$ cat config.mk
export PLATFORM = ihp-sg13g2
export DESIGN_NAME = param_forwarding_unit
export DESIGN_NICKNAME = d
export VERILOG_FILES = /design/src/rtl/param_forwarding_unit_pkg.sv /design/src/rtl/param_forwarding_unit_fwd_select.sv /design/src/rtl/param_forwarding_unit.sv
export SDC_FILE = /design/constraint.sdc
export NUM_CORES = 1
export LEC_CHECK = 0
export BUFFER_PORTS_ARGS = -buffer_cell sg13g2_buf_2
export CAP_MARGIN = 20
export CORE_MARGIN = 25
export CORE_UTILIZATION = 49
export DETAILED_ROUTE_END_ITERATION = 8
export PLACE_DENSITY = 0.84
export SLEW_MARGIN = 20
export SYNTH_ARGS = -nofsm -noshare
export SYNTH_HDL_FRONTEND = slang
export SYNTH_SLANG_ARGS = --single-unit
export TNS_END_PERCENT = 30
$ cat constraint.sdc
create_clock -name clock -period 3.7 [get_ports clock]
set_input_delay 0.74 -clock clock [delete_from_list [all_inputs] [get_ports clock]]
set_output_delay 0.74 -clock clock [all_outputs]
set_load 0.05 [all_outputs]
$ cat src/rtl/param_forwarding_unit_pkg.sv
// Shared definitions for the operand-forwarding / load-use hazard unit.
package param_forwarding_unit_pkg;

  // Hazard FSM: RUN forwards freely, STALL waits for a late producer
  typedef enum logic [0:0] {
    FWD_RUN   = 1'b0,
    FWD_STALL = 1'b1
  } fwd_state_e;

  // Producer stage indices, youngest first
  localparam int STG_EXE = 0;
  localparam int STG_MEM = 1;

endpackage

$ cat src/rtl/param_forwarding_unit_fwd_select.sv
// Priority match of one operand against all producer stages.
// The youngest matching stage wins. With code_chk_i low the register code is
// ignored and only en_i/wen_i decide, which is how HI and LO are resolved.
module param_forwarding_unit_fwd_select
  import param_forwarding_unit_pkg::*;
#(
  parameter int DATA_W     = 32,
  parameter int RADDR_W    = 5,
  parameter int NUM_STAGES = 2
) (
  input  logic                          en_i,
  input  logic                          code_chk_i,
  input  logic [RADDR_W-1:0]            code_i,
  input  logic [NUM_STAGES-1:0]         wen_i,
  input  logic [NUM_STAGES-1:0]         ready_i,
  input  logic [NUM_STAGES*RADDR_W-1:0] rcode_i,
  input  logic [NUM_STAGES*DATA_W-1:0]  rdata_i,
  output logic                          hit_o,
  output logic                          ready_o,
  output logic [DATA_W-1:0]             data_o
);

  // Walk from oldest to youngest so the youngest match overwrites the rest
  always_comb begin
    hit_o   = 1'b0;
    ready_o = 1'b0;
    data_o  = '0;
    for (int k = NUM_STAGES - 1; k >= STG_EXE; k--) begin
      if (en_i && wen_i[k] &&
          (!code_chk_i ||
           ((rcode_i[k*RADDR_W +: RADDR_W] == code_i) && (code_i != '0)))) begin
        hit_o   = 1'b1;
        ready_o = ready_i[k];
        data_o  = rdata_i[k*DATA_W +: DATA_W];
      end
    end
  end

endmodule

$ cat src/rtl/param_forwarding_unit.sv
// Operand forwarding and load-use hazard unit beside the ID stage.
// All outputs are registered on the falling clock edge so ID can use them in
// the second half of the same cycle. A not-ready producer holds ID in STALL
// until every pending operand can be forwarded; overly long stalls raise a
// sticky stall_err. HI/LO forwarding never stalls.
module param_forwarding_unit
  import param_forwarding_unit_pkg::*;
#(
  parameter int DATA_W     = 32,
  parameter int RADDR_W    = 5,
  parameter int NUM_SRC    = 2,
  parameter int NUM_STAGES = 2,
  parameter int MAX_STALL  = 4
) (
  input  logic                          clock,
  input  logic                          reset,
  input  logic                          flush,
  input  logic [NUM_SRC-1:0]            id_rd_en,
  input  logic [NUM_SRC*RADDR_W-1:0]    id_rcode,
  input  logic                          id_mfhi,
  input  logic                          id_mflo,
  input  logic [NUM_STAGES-1:0]         st_wen,
  input  logic [NUM_STAGES-1:0]         st_ready,
  input  logic [NUM_STAGES*RADDR_W-1:0] st_rcode,
  input  logic [NUM_STAGES*DATA_W-1:0]  st_rdata,
  input  logic [NUM_STAGES-1:0]         st_hi_wen,
  input  logic [NUM_STAGES-1:0]         st_lo_wen,
  input  logic [NUM_STAGES*DATA_W-1:0]  st_hi,
  input  logic [NUM_STAGES*DATA_W-1:0]  st_lo,
  output logic                          stall,
  output logic                          stall_err,
  output logic [NUM_SRC-1:0]            fwd_en,
  output logic [NUM_SRC*DATA_W-1:0]     fwd_data,
  output logic                          hi_fwd_en,
  output logic                          lo_fwd_en,
  output logic [DATA_W-1:0]             hi_data_out,
  output logic [DATA_W-1:0]             lo_data_out
);

  localparam int CNT_W = $clog2(MAX_STALL + 1);
  localparam logic [CNT_W-1:0] CNT_MAX = CNT_W'(MAX_STALL);
  localparam logic [CNT_W-1:0] CNT_ONE = CNT_W'(1);

  logic [NUM_SRC-1:0]        src_hit, src_rdy, not_ready;
  logic [DATA_W-1:0]         src_data [NUM_SRC];
  logic                      hi_hit, hi_rdy, lo_hit, lo_rdy;
  logic [DATA_W-1:0]         hi_sel, lo_sel;

  fwd_state_e                state_q, state_d;
  logic                      stall_q, stall_d;
  logic                      err_q, err_d;
  logic [NUM_SRC-1:0]        pend_q, pend_d;
  logic [CNT_W-1:0]          cnt_q, cnt_d;
  logic [NUM_SRC-1:0]        fwd_en_q, fwd_en_d;
  logic [NUM_SRC*DATA_W-1:0] fwd_data_q, fwd_data_d;
  logic                      hi_en_q, hi_en_d, lo_en_q, lo_en_d;
  logic [DATA_W-1:0]         hi_data_q, hi_data_d, lo_data_q, lo_data_d;

  for (genvar i = 0; i < NUM_SRC; i++) begin : g_src
    param_forwarding_unit_fwd_select #(
      .DATA_W(DATA_W), .RADDR_W(RADDR_W), .NUM_STAGES(NUM_STAGES)
    ) u_sel (
      .en_i      (id_rd_en[i]),
      .code_chk_i(1'b1),
      .code_i    (id_rcode[i*RADDR_W +: RADDR_W]),
      .wen_i     (st_wen),
      .ready_i   (st_ready),
      .rcode_i   (st_rcode),
      .rdata_i   (st_rdata),
      .hit_o     (src_hit[i]),
      .ready_o   (src_rdy[i]),
      .data_o    (src_data[i])
    );
  end

  param_forwarding_unit_fwd_select #(
    .DATA_W(DATA_W), .RADDR_W(RADDR_W), .NUM_STAGES(NUM_STAGES)
  ) u_hi_sel (
    .en_i      (id_mfhi),
    .code_chk_i(1'b0),
    .code_i    ('0),
    .wen_i     (st_hi_wen),
    .ready_i   ({NUM_STAGES{1'b1}}),
    .rcode_i   ('0),
    .rdata_i   (st_hi),
    .hit_o     (hi_hit),
    .ready_o   (hi_rdy),
    .data_o    (hi_sel)
  );

  param_forwarding_unit_fwd_select #(
    .DATA_W(DATA_W), .RADDR_W(RADDR_W), .NUM_STAGES(NUM_STAGES)
  ) u_lo_sel (
    .en_i      (id_mflo),
    .code_chk_i(1'b0),
    .code_i    ('0),
    .wen_i     (st_lo_wen),
    .ready_i   ({NUM_STAGES{1'b1}}),
    .rcode_i   ('0),
    .rdata_i   (st_lo),
    .hit_o     (lo_hit),
    .ready_o   (lo_rdy),
    .data_o    (lo_sel)
  );

  assign not_ready = src_hit & ~src_rdy;

  // Next-state: forwarding choices, stall entry/release, timeout and flush
  always_comb begin
    state_d    = state_q;
    stall_d    = stall_q;
    err_d      = err_q;
    pend_d     = pend_q;
    cnt_d      = cnt_q;
    fwd_data_d = fwd_data_q;
    hi_data_d  = hi_data_q;
    lo_data_d  = lo_data_q;
    fwd_en_d   = flush ? '0 : (src_hit & src_rdy);
    hi_en_d    = hi_hit & hi_rdy;
    lo_en_d    = lo_hit & lo_rdy;

    for (int i = 0; i < NUM_SRC; i++) begin
      if (fwd_en_d[i]) fwd_data_d[i*DATA_W +: DATA_W] = src_data[i];
    end
    if (hi_en_d) hi_data_d = hi_sel;
    if (lo_en_d) lo_data_d = lo_sel;

    if (flush) begin
      state_d = FWD_RUN;
      stall_d = 1'b0;
      pend_d  = '0;
      cnt_d   = '0;
    end else begin
      case (state_q)
        FWD_RUN: begin
          if (|not_ready) begin
            state_d = FWD_STALL;
            stall_d = 1'b1;
            pend_d  = not_ready;
            cnt_d   = CNT_ONE;
            if (CNT_ONE >= CNT_MAX) err_d = 1'b1;
          end
        end
        FWD_STALL: begin
          if (|(pend_q & not_ready)) begin
            cnt_d = (cnt_q == CNT_MAX) ? cnt_q : cnt_q + CNT_ONE;
            if (cnt_d == CNT_MAX) err_d = 1'b1;
          end else begin
            state_d = FWD_RUN;
            stall_d = 1'b0;
            pend_d  = '0;
            cnt_d   = '0;
          end
        end
        default: state_d = FWD_RUN;
      endcase
    end
  end

  // Falling-edge state and output registers, cleared asynchronously by reset
  always_ff @(negedge clock or posedge reset) begin
    if (reset) begin
      state_q    <= FWD_RUN;
      stall_q    <= 1'b0;
      err_q      <= 1'b0;
      pend_q     <= '0;
      cnt_q      <= '0;
      fwd_en_q   <= '0;
      fwd_data_q <= '0;
      hi_en_q    <= 1'b0;
      lo_en_q    <= 1'b0;
      hi_data_q  <= '0;
      lo_data_q  <= '0;
    end else begin
      state_q    <= state_d;
      stall_q    <= stall_d;
      err_q      <= err_d;
      pend_q     <= pend_d;
      cnt_q      <= cnt_d;
      fwd_en_q   <= fwd_en_d;
      fwd_data_q <= fwd_data_d;
      hi_en_q    <= hi_en_d;
      lo_en_q    <= lo_en_d;
      hi_data_q  <= hi_data_d;
      lo_data_q  <= lo_data_d;
    end
  end

  assign stall       = stall_q;
  assign stall_err   = err_q;
  assign fwd_en      = fwd_en_q;
  assign fwd_data    = fwd_data_q;
  assign hi_fwd_en   = hi_en_q;
  assign lo_fwd_en   = lo_en_q;
  assign hi_data_out = hi_data_q;
  assign lo_data_out = lo_data_q;

endmodule
-- Word level (Yosys, flattened, before mapping)
Cells that the tools add are included.
- register bits after elaboration: 140
- output and inout port bits: 134
- logic and storage cells: 87
- $add $sub $neg: 1
- equal/unequal tests: 8
- multiplexer cells: 38
- bitwise operators: 6
- reduce and logical (&&, ||, !) cells: 22
- operators by type and width (kind ; count):
    $mux 32 ; 8
    $eq 5x5->1 ; 4
    $mux 1 ; 18
    $logic_and 1x1->1 ; 16
    $mux 3 ; 4
    $reduce_bool 5->1 ; 2
    $mux 2 ; 4
    $and 2x2->2 ; 3
    $eq 3x3->1 const B ; 2
    $ne 3x3->1 const B ; 2
    $pmux 3 s2 ; 1
    $pmux 1 s2 ; 2
    $pmux 2 s2 ; 1
    $reduce_and 4->1 ; 1
    $reduce_or 2->1 ; 2
    $add 3x1->3 const B ; 1
    $not 1->1 ; 2
    $not 2->2 ; 1
    $reduce_and 2->1 ; 1

-- Logic depth before layout (Yosys ltp)
Gate-level depths: netlist of run 1.
- depth after elaboration: 12
- mapped depth: 11
- mapped depth without buffers: 7

-- Modules after synthesis
A second synthesis of run 1 with hierarchy kept.
- cell total of the unflattened synthesis: 1365
- area, all modules: 21177.6 µm²
- modules (own cells, without submodules) (module ; instances ; cells each ; area each (µm²) ; seq. area each (µm²)):
    param_forwarding_unit_fwd_select ; 4 ; 257 ; 2825.0 ; 0.0
    param_forwarding_unit ; 1 ; 337 ; 9877.5 ; 6858.4

==> metrics.txt, run 1 <==
Longest Clk Path Bufs 3; grt total ovfl 0; area leader, netlist dfrbpq_1; GR Util Metal4 0.383%; most common flop cell mapped by yosys dfrbpq_1; Metal2 Usage GRT 30.3%; leakage 590 nW; Yosys reg bits 140; DIE AREA 44,400 um^2; Synth Cell Area 12,700 um^2; I/O pins 361; Port Buffers 360; 1st-iter DRT viols 485; worst setup path category primary input to register; largest net degree at the start of global routing 17; Die W 211 um; CP Capture Type register; n_diodes 0; Final Hold Vio Count 0; Cell variety after synth 32; routability cong. 0.669; Syn Nets 947; Fin Hold WS 0.283 ns; status finished, violations left; Die H 211 um; relative slew slack 84.0%; Final HPWL DP 31,000 um; vias in the first global route 7,834; TAP cells 0; DR pass1 iterations 5; CTS Hold Bufs 0; most frequent cells after synthesis 161 x a22oi_1, 143 x inv_1, 140 x dfrbpq_1; nets 1,571; Area contributors post-synth dfrbpq_1 54%, a22oi_1 14%, mux2_1 9.5%, inv_1 6.1%, o21ai_1 3.1%; TritonCTS buffer count 49; All-Layer GR Usage 12.1%; yosys warns 1; max-fanout violation count 1; TritonCTS clock tree done; Metal3 Use GR 18.9%; Clock Skew 0.00958 ns; unrepaired setup endpoints after global routing false; most used routing layer in global routing Metal2; number of antenna violations at the first check in global routing 0; Starting Density 49.8%; Antenna Nets Post-Route 0; drt wl/cell 31.0 um; core area 25,500 um^2; layout cell share with drive strength beyond 1 34.0%; total power 5.18 mW; fin. max-slew vios 0; # resized after CTS 0; Worst Path Arrival 1.98 ns; Setup violations, final 0; FP Rows 42; TritonCTS Sinks 140; vias per cell 5.80; post-synthesis sequential area ratio 54.2%; clock root buffer master buf_8; postcts setup bufs 0; area grow syn2layout 50.2%; Avg Inst Size Synth 17.6 um^2; Worst Tran Pin Value 0.402 ns; Worst Hold Class register to register; failing checks fanout limit; maximum fanout along the worst path 8; top cell type's share of synthesized area 54.2%; Clock Latency Late Sink 0.38 ns; Max IR drop VDD 0.00345 V; global-route wire length before repair 61,100 um; # DRC 0; most common cell in the netlist a22oi_1; H-tree depth 5; cells after synthesis 720; P per Cell Area 272 nW/um^2; required time worst endpoint 2.12 ns; WL final 42,000 um; nature of the critical path startpoint primary input; # Max-Cap Violations 0; Vias 7,848; clk slew on worst S/H paths 0.06 ns
## power breakdown
group	switching, mW	total, mW	internal, mW
registers	0.0503	2.26	2.21
clock network	0.831	2.24	1.41
logic	0.441	0.672	0.230
## flip-flops by register name, summed over array words and instances, names as in the netlist
name,count
pend_q,2
hi_data_out,32
cnt_q,3
stall_err,1
fwd_en,2
fwd_data,64
lo_data_out,32
lo_fwd_en,1
state_q,1
stall,1
hi_fwd_en,1
## critical path, stage by stage
cell and delay, ns:
buf_2 0.08, xor2_1 0.11, nor4_1 0.17, and4_1 0.24, nand3_1 0.10, a21o_1 0.17
buf_2 0.11, buf_2 0.12, o21ai_1 0.14
## routing by layer
metal / share of wire, % / wire length (um)
Metal2: 51 / 21500
Metal3: 44 / 18600
Metal4: 4.5 / 1890
Metal5: 0.10 / 44
## final cells by class
type                    instances  area, um^2
multi-input cells             376        4430
fillers                       978        6420
clock buffers                  49        1500
clock inverters               152         827
flip-flops and latches        140        6860
repair buffers                495        4630
inverters                     142         778
## cells by family (layout without fill, tap and decap cells)
logic type | Yosys count | in the layout | synth area share [%]
AO/OA/AOI/OAI | 217 | 217 | 18.0
XOR/XNOR | 21 | 21 | 2.41
buffers and inverters | 204 | 838 | 10.9
flip-flops | 140 | 140 | 54.2
multiplexers | 66 | 66 | 9.46
AND/OR/NAND/NOR | 72 | 72 | 5.09
## metrics by stage
step | instances | instance area [um^2] | setup TNS [ns] | utilization (%) | worst slack, ns
finish | 1354 | 19000 | 0 | 74.8 | 0.141
detailed placement | 1154 | 16700 | -12.10 | 65.6 | -0.220
global route | 1354 | 19000 | 0 | 74.8 | 0.0383
CTS | 1354 | 19000 | 0 | 74.8 | 0.165
global placement | 1153 | 16700 | -10.88 | 65.6 | -0.191
floorplan | 720 | 12700 | -2.15 | - | -0.0817
## cells in the final DEF, fill, tap and decap left out, types with 8 or more instances in the layout
master	count
mux2_1	66
buf_2	386
inv_1	293
o21ai_1	43
nand2_1	38
xor2_1	8
dfrbpq_1	140
buf_1	87
buf_16	17
a22oi_1	161
xnor2_1	13
buf_8	49
## worst paths after layout
check / startpoint / to / slack [ns] / cells after the start
max reg2reg: pend_q[1]$_DFFE_NP0P_ / cnt_q[1]$_DFFE_NP0P_ / 2.71 / 6
max in group asynchronous: reset / fwd_data[52]$_DFFE_NP0P_ / 0.63 / 5
max: id_rcode[6] / fwd_data[38]$_DFFE_NP0P_ / 0.14 / 9
min: fwd_data[47]$_DFFE_NP0P_ / fwd_data[47]$_DFFE_NP0P_ / 0.28 / 2
min in group asynchronous: reset / hi_data_out[15]$_DFFE_NP0P_ / 2.59 / 3
min reg2reg: fwd_data[47]$_DFFE_NP0P_ / fwd_data[47]$_DFFE_NP0P_ / 0.28 / 2
No activity file was read; power rests on OpenSTA's default activity.
==> run 2: changes to the inputs <==
BUFFER_PORTS_ARGS = -buffer_cell sg13g2_buf_4   (was -buffer_cell sg13g2_buf_2)
==> run 2 against run 1 <==
The flow still finishes with violations (fanout limit). Cell count unchanged. Global-route usage up 2.0 points. Clock skew down 0.0038 ns. Core utilization increased by 7.8 points. Sequential power about the same. Final area is 10% higher. Sequential share of layout area decreased by 3.4 points. Critical path depth grew 1. Clock power increased by 3%. First-iteration DRC count up 62%. Critical path type unchanged. Largest cell class unchanged.
==> metrics.txt, run 2 (same netlist as run 1, synthesis figures left out) <==
global-route wire length before repair 70,100 um (was 61,100 um); placed cell count 1,154 (unchanged); TAP cells 0 (unchanged); n_diodes 0 (unchanged); DIE AREA 44,400 um^2 (unchanged); # DRC 0 (unchanged); WP buf/inv 3 (unchanged); I/O pins 361 (unchanged); Antenna Nets Post-Route 0 (unchanged); Port Buffers 360 (unchanged); DR WL Metal3 20,600 um (was 18,600 um); layout cell share with drive strength beyond 1 34.0% (unchanged); number of antenna violations at the first check in global routing 0 (unchanged); worst setup path category primary input to register (unchanged); unrepaired setup endpoints after global routing false (unchanged); largest net degree at the start of global routing 17 (unchanged); # Max-Cap Violations 0 (unchanged); Max IR drop VDD 0.00751 V (was 0.00345 V); routed length on Metal2 24,400 um (was 21,500 um); commonest non-fill, non-tap cell in the layout buf_4 (was buf_2); slowest stage delay, CP 0.20 ns (was 0.24 ns); relative slew slack 84.5% (was 84.0%); setup TNS 0 ns (unchanged); WHS Endpoint fwd_data[62]$_DFFE_NP0P_ (was fwd_data[47]$_DFFE_NP0P_); Worst Tran Pin Value 0.389 ns (was 0.402 ns); H-tree depth 5 (unchanged); # resized after CTS 0 (unchanged); Clock Latency Late Sink 0.38 ns (about the same); status finished, violations left (unchanged); CP Capture Type register (unchanged); WL final 48,700 um (was 42,000 um); fin. max-slew vios 0 (unchanged); TritonCTS buffer count 49 (unchanged); vias per cell 6.20 (was 5.80); CTS Hold Bufs 0 (unchanged); postcts setup bufs 0 (unchanged); vias in the first global route 8,388 (was 7,834); Worst Hold Class register to register (unchanged); most frequent cells in the layout 369 x buf_4, 293 x inv_1, 161 x a22oi_1, 140 x dfrbpq_1, 87 x buf_1 (was 386 x buf_2, 293 x inv_1, 161 x a22oi_1, 140 x dfrbpq_1, 87 x buf_1); drt wl/cell 35.9 um (was 31.0 um); critical path's top delay family simple AND/OR/NAND/NOR gates (unchanged); max-fanout violation count 1 (unchanged); Final Hold Vio Count 0 (unchanged); Starting Density 49.8% (unchanged); hold path startpoint fwd_data[62]$_DFFE_NP0P_ (was fwd_data[47]$_DFFE_NP0P_); Final Non-Filler Cells 1,354 (unchanged); routability cong. 0.652 (was 0.669); FP Rows 42 (unchanged); Post-Route Utilization 82.6% (was 74.8%); hold path cells 2 (unchanged); DR pass1 iterations 6 (was 5); reg2reg end stall$_DFFE_NP0P_ (was cnt_q[1]$_DFFE_NP0P_); crit-path cells buf_4, or4_1, o21ai_1, or3_1, buf_1, o21ai_1, a221oi_1, buf_2, nor4_1, or3_1 (was buf_2, xor2_1, nor4_1, and4_1, nand3_1, a21o_1, buf_2, buf_2, o21ai_1); leakage 526 nW (was 590 nW); area grow syn2layout 65.9% (was 50.2%); failing checks fanout limit (unchanged); maximum fanout along the worst path 6 (was 8); # fillers 808 (was 978); Clock Skew 0.00579 ns (was 0.00958 ns); total power 5.38 mW (was 5.18 mW); Largest register FFs 64 (unchanged); Vias 8,399 (was 7,848); 1st-iter DRT viols 786 (was 485); core area 25,500 um^2 (unchanged); setup slack, reg-to-reg 2.71 ns (about the same); Worst Path Arrival 1.94 ns (was 1.98 ns); P per Cell Area 256 nW/um^2 (was 272 nW/um^2); Die H 211 um (unchanged); Setup violations, final 0 (unchanged); FF-to-FF path depth 6 (unchanged); Die W 211 um (unchanged); nature of the critical path startpoint primary input (unchanged); grt total ovfl 0 (unchanged); TritonCTS clock tree done (unchanged); nets 1,571 (unchanged); All-Layer GR Usage 14.1% (was 12.1%); Longest Clk Path Bufs 3 (unchanged); Fin Hold WS 0.287 ns (was 0.283 ns); Crit-path slowest cell or4_1 (was and4_1); reg2reg start pend_q[1]$_DFFE_NP0P_ (unchanged); Metal4 Wirelength 3550 um (was 1890 um); clk slew on worst S/H paths 0.02 ns (was 0.06 ns); clock root buffer master buf_8 (unchanged); TritonCTS Sinks 140 (unchanged); Final HPWL DP 33,500 um (was 31,000 um); required time worst endpoint 2.11 ns (was 2.12 ns)
run 2: cell count changes in the layout (fill, tap and decap cells not counted):
| cell | previous run | this run |
|---|---|---|
| buf_4 | 5 | 369 |
| buf_2 | 386 | 21 |
| buf_8 | 49 | 50 |
run 2: worst reg2reg max path: cells and delay by family, from the launching register on:
| family | cells | stage delay (ns) |
|---|---|---|
| AOI/OAI and AO/OA | 3 | 0.31 |
| buffers and inverters | 2 | 0.19 |
| DFF | 1 | 0.23 |
| and+or+nand+nor | 1 | 0.12 |
run 2: worst max-delay path by stage:
stage | startpoint | endpoint | slack, ns | cells after the start
floorplan | id_rcode[0] | fwd_data[0]$_DFFE_NP0P_ | -0.08 | 8
global placement | id_rcode[6] | fwd_data[58]$_DFFE_NP0P_ | -0.19 | 9
detailed placement | id_rcode[0] | cnt_q[1]$_DFFE_NP0P_ | -0.23 | 10
CTS | id_rcode[0] | cnt_q[1]$_DFFE_NP0P_ | 0.16 | 10
global route | id_rcode[0] | stall$_DFFE_NP0P_ | 0.06 | 10
finish | id_rcode[0] | cnt_q[1]$_DFFE_NP0P_ | 0.17 | 10
run 2: area by class of cell:
| cell class | count | area [um^2] | share of cell area [%] |
|---|---|---|---|
| multi-input cells | 376 | 4430 | 21.1 |
| clock inverters | 152 | 827 | 3.94 |
| repair buffers | 495 | 6620 | 31.5 |
| clock buffers | 49 | 1500 | 7.15 |
| flip-flops and latches | 140 | 6860 | 32.6 |
| inverters | 142 | 778 | 3.70 |
run 2: routing by layer:
metal | vias to the layer above | track usage (%) | share of wire [%]
Metal5 | - | 0.0623 | 0.31
Metal4 | 12 | 1.34 | 7.3
Metal3 | 468 | 21.0 | 42
Metal2 | 4036 | 35.8 | 50
Metal1 | 3883 | - | -
run 2: report_power, final:
part,internal (mW),switching (mW)
clock network,1.41,0.888
registers,2.21,0.0588
logic,0.338,0.466
run 2: through the flow:
step           setup WS (ns)  instance area, um^2
2_1_floorplan        -0.0817                12700
3_3_place_gp          -0.190                18700
3_5_place_dp          -0.234                18700
4_1_cts                0.162                21000
5_1_grt               0.0566                21000
6_report               0.171                21000
==> run 3: changes to the inputs <==
CORE_UTILIZATION = 55   (was 49)
SYNTH_HIERARCHICAL = 1   (was default)
==> run 3 against run 2 <==
The run still ends with fanout limit unresolved. Flip-flop and latch count stayed put. Cell count is 53% higher. Sequential share of layout area fell by 9.9 points. Die area increased by 36%. Sequential power up 4%. Critical endpoint is now fwd_data[55]$_DFFE_NP0P_. Largest cell class is now multi-input combinational cells. Largest power group is now sequential cells.
==> metrics.txt, run 3 <==
status finished, violations left (unchanged); failing checks fanout limit (unchanged); number of antenna violations at the first check in global routing 0 (unchanged); worst setup path category primary input to register (unchanged); vias per cell 6.52 (was 6.20); DIE AREA 60,600 um^2 (was 44,400 um^2); placed cell count 1,865 (was 1,154); P per Cell Area 194 nW/um^2 (was 256 nW/um^2); FP Rows 51 (was 42); DR WL Metal3 28,000 um (was 20,600 um); # DRC 0 (unchanged); WL final 66,600 um (was 48,700 um); Clock Skew 0.0127 ns (was 0.00579 ns); Compound-Gate Fraction of Synth Area 18.7% (was 18.0%); Yosys reg bits 140 (unchanged); top cell type's share of synthesized area 32.4% (was 54.2%); Clock Latency Late Sink 0.39 ns (was 0.38 ns); TritonCTS clock tree done (unchanged); TAP cells 0 (unchanged); Starting Density 56.2% (was 49.8%); commonest non-fill, non-tap cell in the layout buf_4 (unchanged); Die H 246 um (was 211 um); Longest Clk Path Bufs 3 (unchanged); I/O pins 361 (unchanged); H-tree depth 5 (unchanged); xor/xnor share of the synthesized area 2.19% (was 2.41%); Worst Tran Pin Value 0.252 ns (was 0.389 ns); routability cong. 0.589 (was 0.652); nets 2,284 (was 1,571); Vias 13,500 (was 8,399); layout cell share with drive strength beyond 1 24.1% (was 34.0%); largest net degree at the start of global routing 36 (was 17); most frequent cells in the layout 371 x buf_4, 294 x inv_1, 260 x mux2_1, 156 x buf_1, 141 x a221oi_1 (was 369 x buf_4, 293 x inv_1, 161 x a22oi_1, 140 x dfrbpq_1, 87 x buf_1); Final Hold Vio Count 0 (unchanged); area leader, netlist dfrbpq_1 (unchanged); max-fanout violation count 1 (unchanged); CP Capture Type register (unchanged); # Max-Cap Violations 0 (unchanged); core area 37,700 um^2 (was 25,500 um^2); Setup violations, final 0 (unchanged); post-synthesis simple-gate area fraction 14.8% (was 5.09%); CTS Hold Bufs 0 (unchanged); total power 5.84 mW (was 5.38 mW); Worst Path Arrival 2.08 ns (was 1.94 ns); Max IR drop VDD 0.00448 V (was 0.00751 V); Metal4 Wirelength 5420 um (was 3550 um); clock root buffer master buf_8 (unchanged); most common flop cell mapped by yosys dfrbpq_1 (unchanged); Antenna Nets Post-Route 0 (unchanged); Synth Cell Area 21,200 um^2 (was 12,700 um^2); nature of the critical path startpoint primary input (unchanged); Post-Route Utilization 80.1% (was 82.6%); yosys warns 7 (was 1); Die W 246 um (was 211 um); Cell variety after synth 30 (was 32); Final HPWL DP 49,700 um (was 33,500 um); maximum fanout along the worst path 6 (unchanged); TritonCTS Sinks 140 (unchanged); TritonCTS buffer count 49 (unchanged); most frequent cells after synthesis 260 x mux2_1, 144 x inv_1, 141 x a221oi_1 (was 161 x a22oi_1, 143 x inv_1, 140 x dfrbpq_1); Port Buffers 360 (unchanged); required time worst endpoint 2.12 ns (was 2.11 ns); fin. max-slew vios 0 (unchanged); vias in the first global route 13,100 (was 8,388); Final Non-Filler Cells 2,067 (was 1,354); All-Layer GR Usage 14.0% (was 14.1%); clk slew on worst S/H paths 0.03 ns (was 0.02 ns); DR pass1 iterations 5 (was 6); grt total ovfl 0 (unchanged); n_diodes 0 (unchanged); Final Cell Area 30,200 um^2 (was 21,000 um^2); post-synthesis sequential area ratio 32.4% (was 54.2%); leakage 757 nW (was 526 nW); placed cell area 27,800 um^2 (was 18,700 um^2); unrepaired setup endpoints after global routing false (unchanged); routed length on Metal2 33,100 um (was 24,400 um); drt wl/cell 32.2 um (was 35.9 um); mux cell area share after synthesis 22.4% (was 9.46%); Avg Inst Size Synth 15.5 um^2 (was 17.6 um^2); cells after synthesis 1,365 (was 720); Area contributors post-synth dfrbpq_1 32%, mux2_1 22%, a221oi_1 9.7%, a21o_1 8.1%, nor3_1 5.7% (was dfrbpq_1 54%, a22oi_1 14%, mux2_1 9.5%, inv_1 6.1%, o21ai_1 3.1%); largest family of logic cells by synthesized area multiplexers (was compound AO/OA/AOI/OAI gates); Worst Hold Class register to register (unchanged); relative slew slack 89.9% (was 84.5%); 1st-iter DRT viols 1,502 (was 786); global-route wire length before repair 99,400 um (was 70,100 um); Fin Hold WS 0.288 ns (was 0.287 ns); most common cell in the netlist mux2_1 (was a22oi_1); area grow syn2layout 42.5% (was 65.9%); Largest register FFs 64 (unchanged)
## run 3: cell count changes after synthesis, moves of 9 or more
cell and change:
nand2_1 -11, xor2_1 +24, mux2_1 +194, a221oi_1 +139
a22oi_1 -159, nor3_1 +133, or2_1 +9, nand3_1 +125
nor2_1 +9, buf_1 +81, buf_2 +15, a21o_1 +131
xnor2_1 -13, o21ai_1 -38
## run 3: repair_timing
item | in CTS | in global routing
endpoints found under the setup margin | 0 | 2
resized for setup | 0 | 1
setup buffers | 0 | 2
## run 3: worst paths after layout
kind	from	to	slack (ns)	cells past startpoint
max reg2reg	state_q$_DFF_NP0_	cnt_q[1]$_DFFE_NP0P_	2.84	4
max	id_rcode[9]	fwd_data[55]$_DFFE_NP0P_	0.04	11
min reg2reg	stall_err$_DFFE_NP0P_	stall_err$_DFFE_NP0P_	0.29	1
min in group asynchronous	reset	cnt_q[0]$_DFFE_NP0P_	2.57	3
min	stall_err$_DFFE_NP0P_	stall_err$_DFFE_NP0P_	0.29	1
max in group asynchronous	reset	lo_data_out[15]$_DFFE_NP0P_	0.76	4
## run 3: power breakdown
group | internal [mW] | switching (mW)
clock network | 1.41 | 0.855
registers | 2.30 | 0.0774
logic | 0.526 | 0.678
## run 3: critical path: stages
cell and delay, ns:
buf_4 0.06, nor4_2 0.19, buf_2 0.14, buf_1 0.09
a221oi_1 0.09, a21o_1 0.13, mux2_1 0.14, nand3b_1 0.09
buf_8 0.11, buf_4 0.12, mux2_1 0.16
## run 3: layout make-up
type	instances	area [um^2]
sequential	140	6860
tie	68	494
clock buffer	49	1500
timing repair buffer	587	7400
multi-input combinational	928	12300
clock inverter	152	827
inverter	143	784
fill	1436	7490
## run 3: logic make-up (layout without fill, tap and decap cells)
kind of cell    count (synthesis)  count (layout)
simple gates                  339             339
compound gates                296             296
buf+inv                       295             931
mux                           261             261
flops                         140             140
xor+xnor                       32              32
other cells                     2              68
## run 3: per-stage QoR
step	setup TNS [ns]	worst slack [ns]
after floorplan	-16.47	-0.284
after global placement	-15.37	-0.282
after detailed placement	-19.00	-0.304
after CTS	0	0.0964
after global routing	0	0.000929
final	0	0.0386
## run 3: routing by layer
metal / part of all wire [%] / track usage [%]
Metal2: 50 / 36.2
Metal3: 42 / 20.8
Metal4: 8.1 / 0.768
Metal5: 0.22 / 0.0452
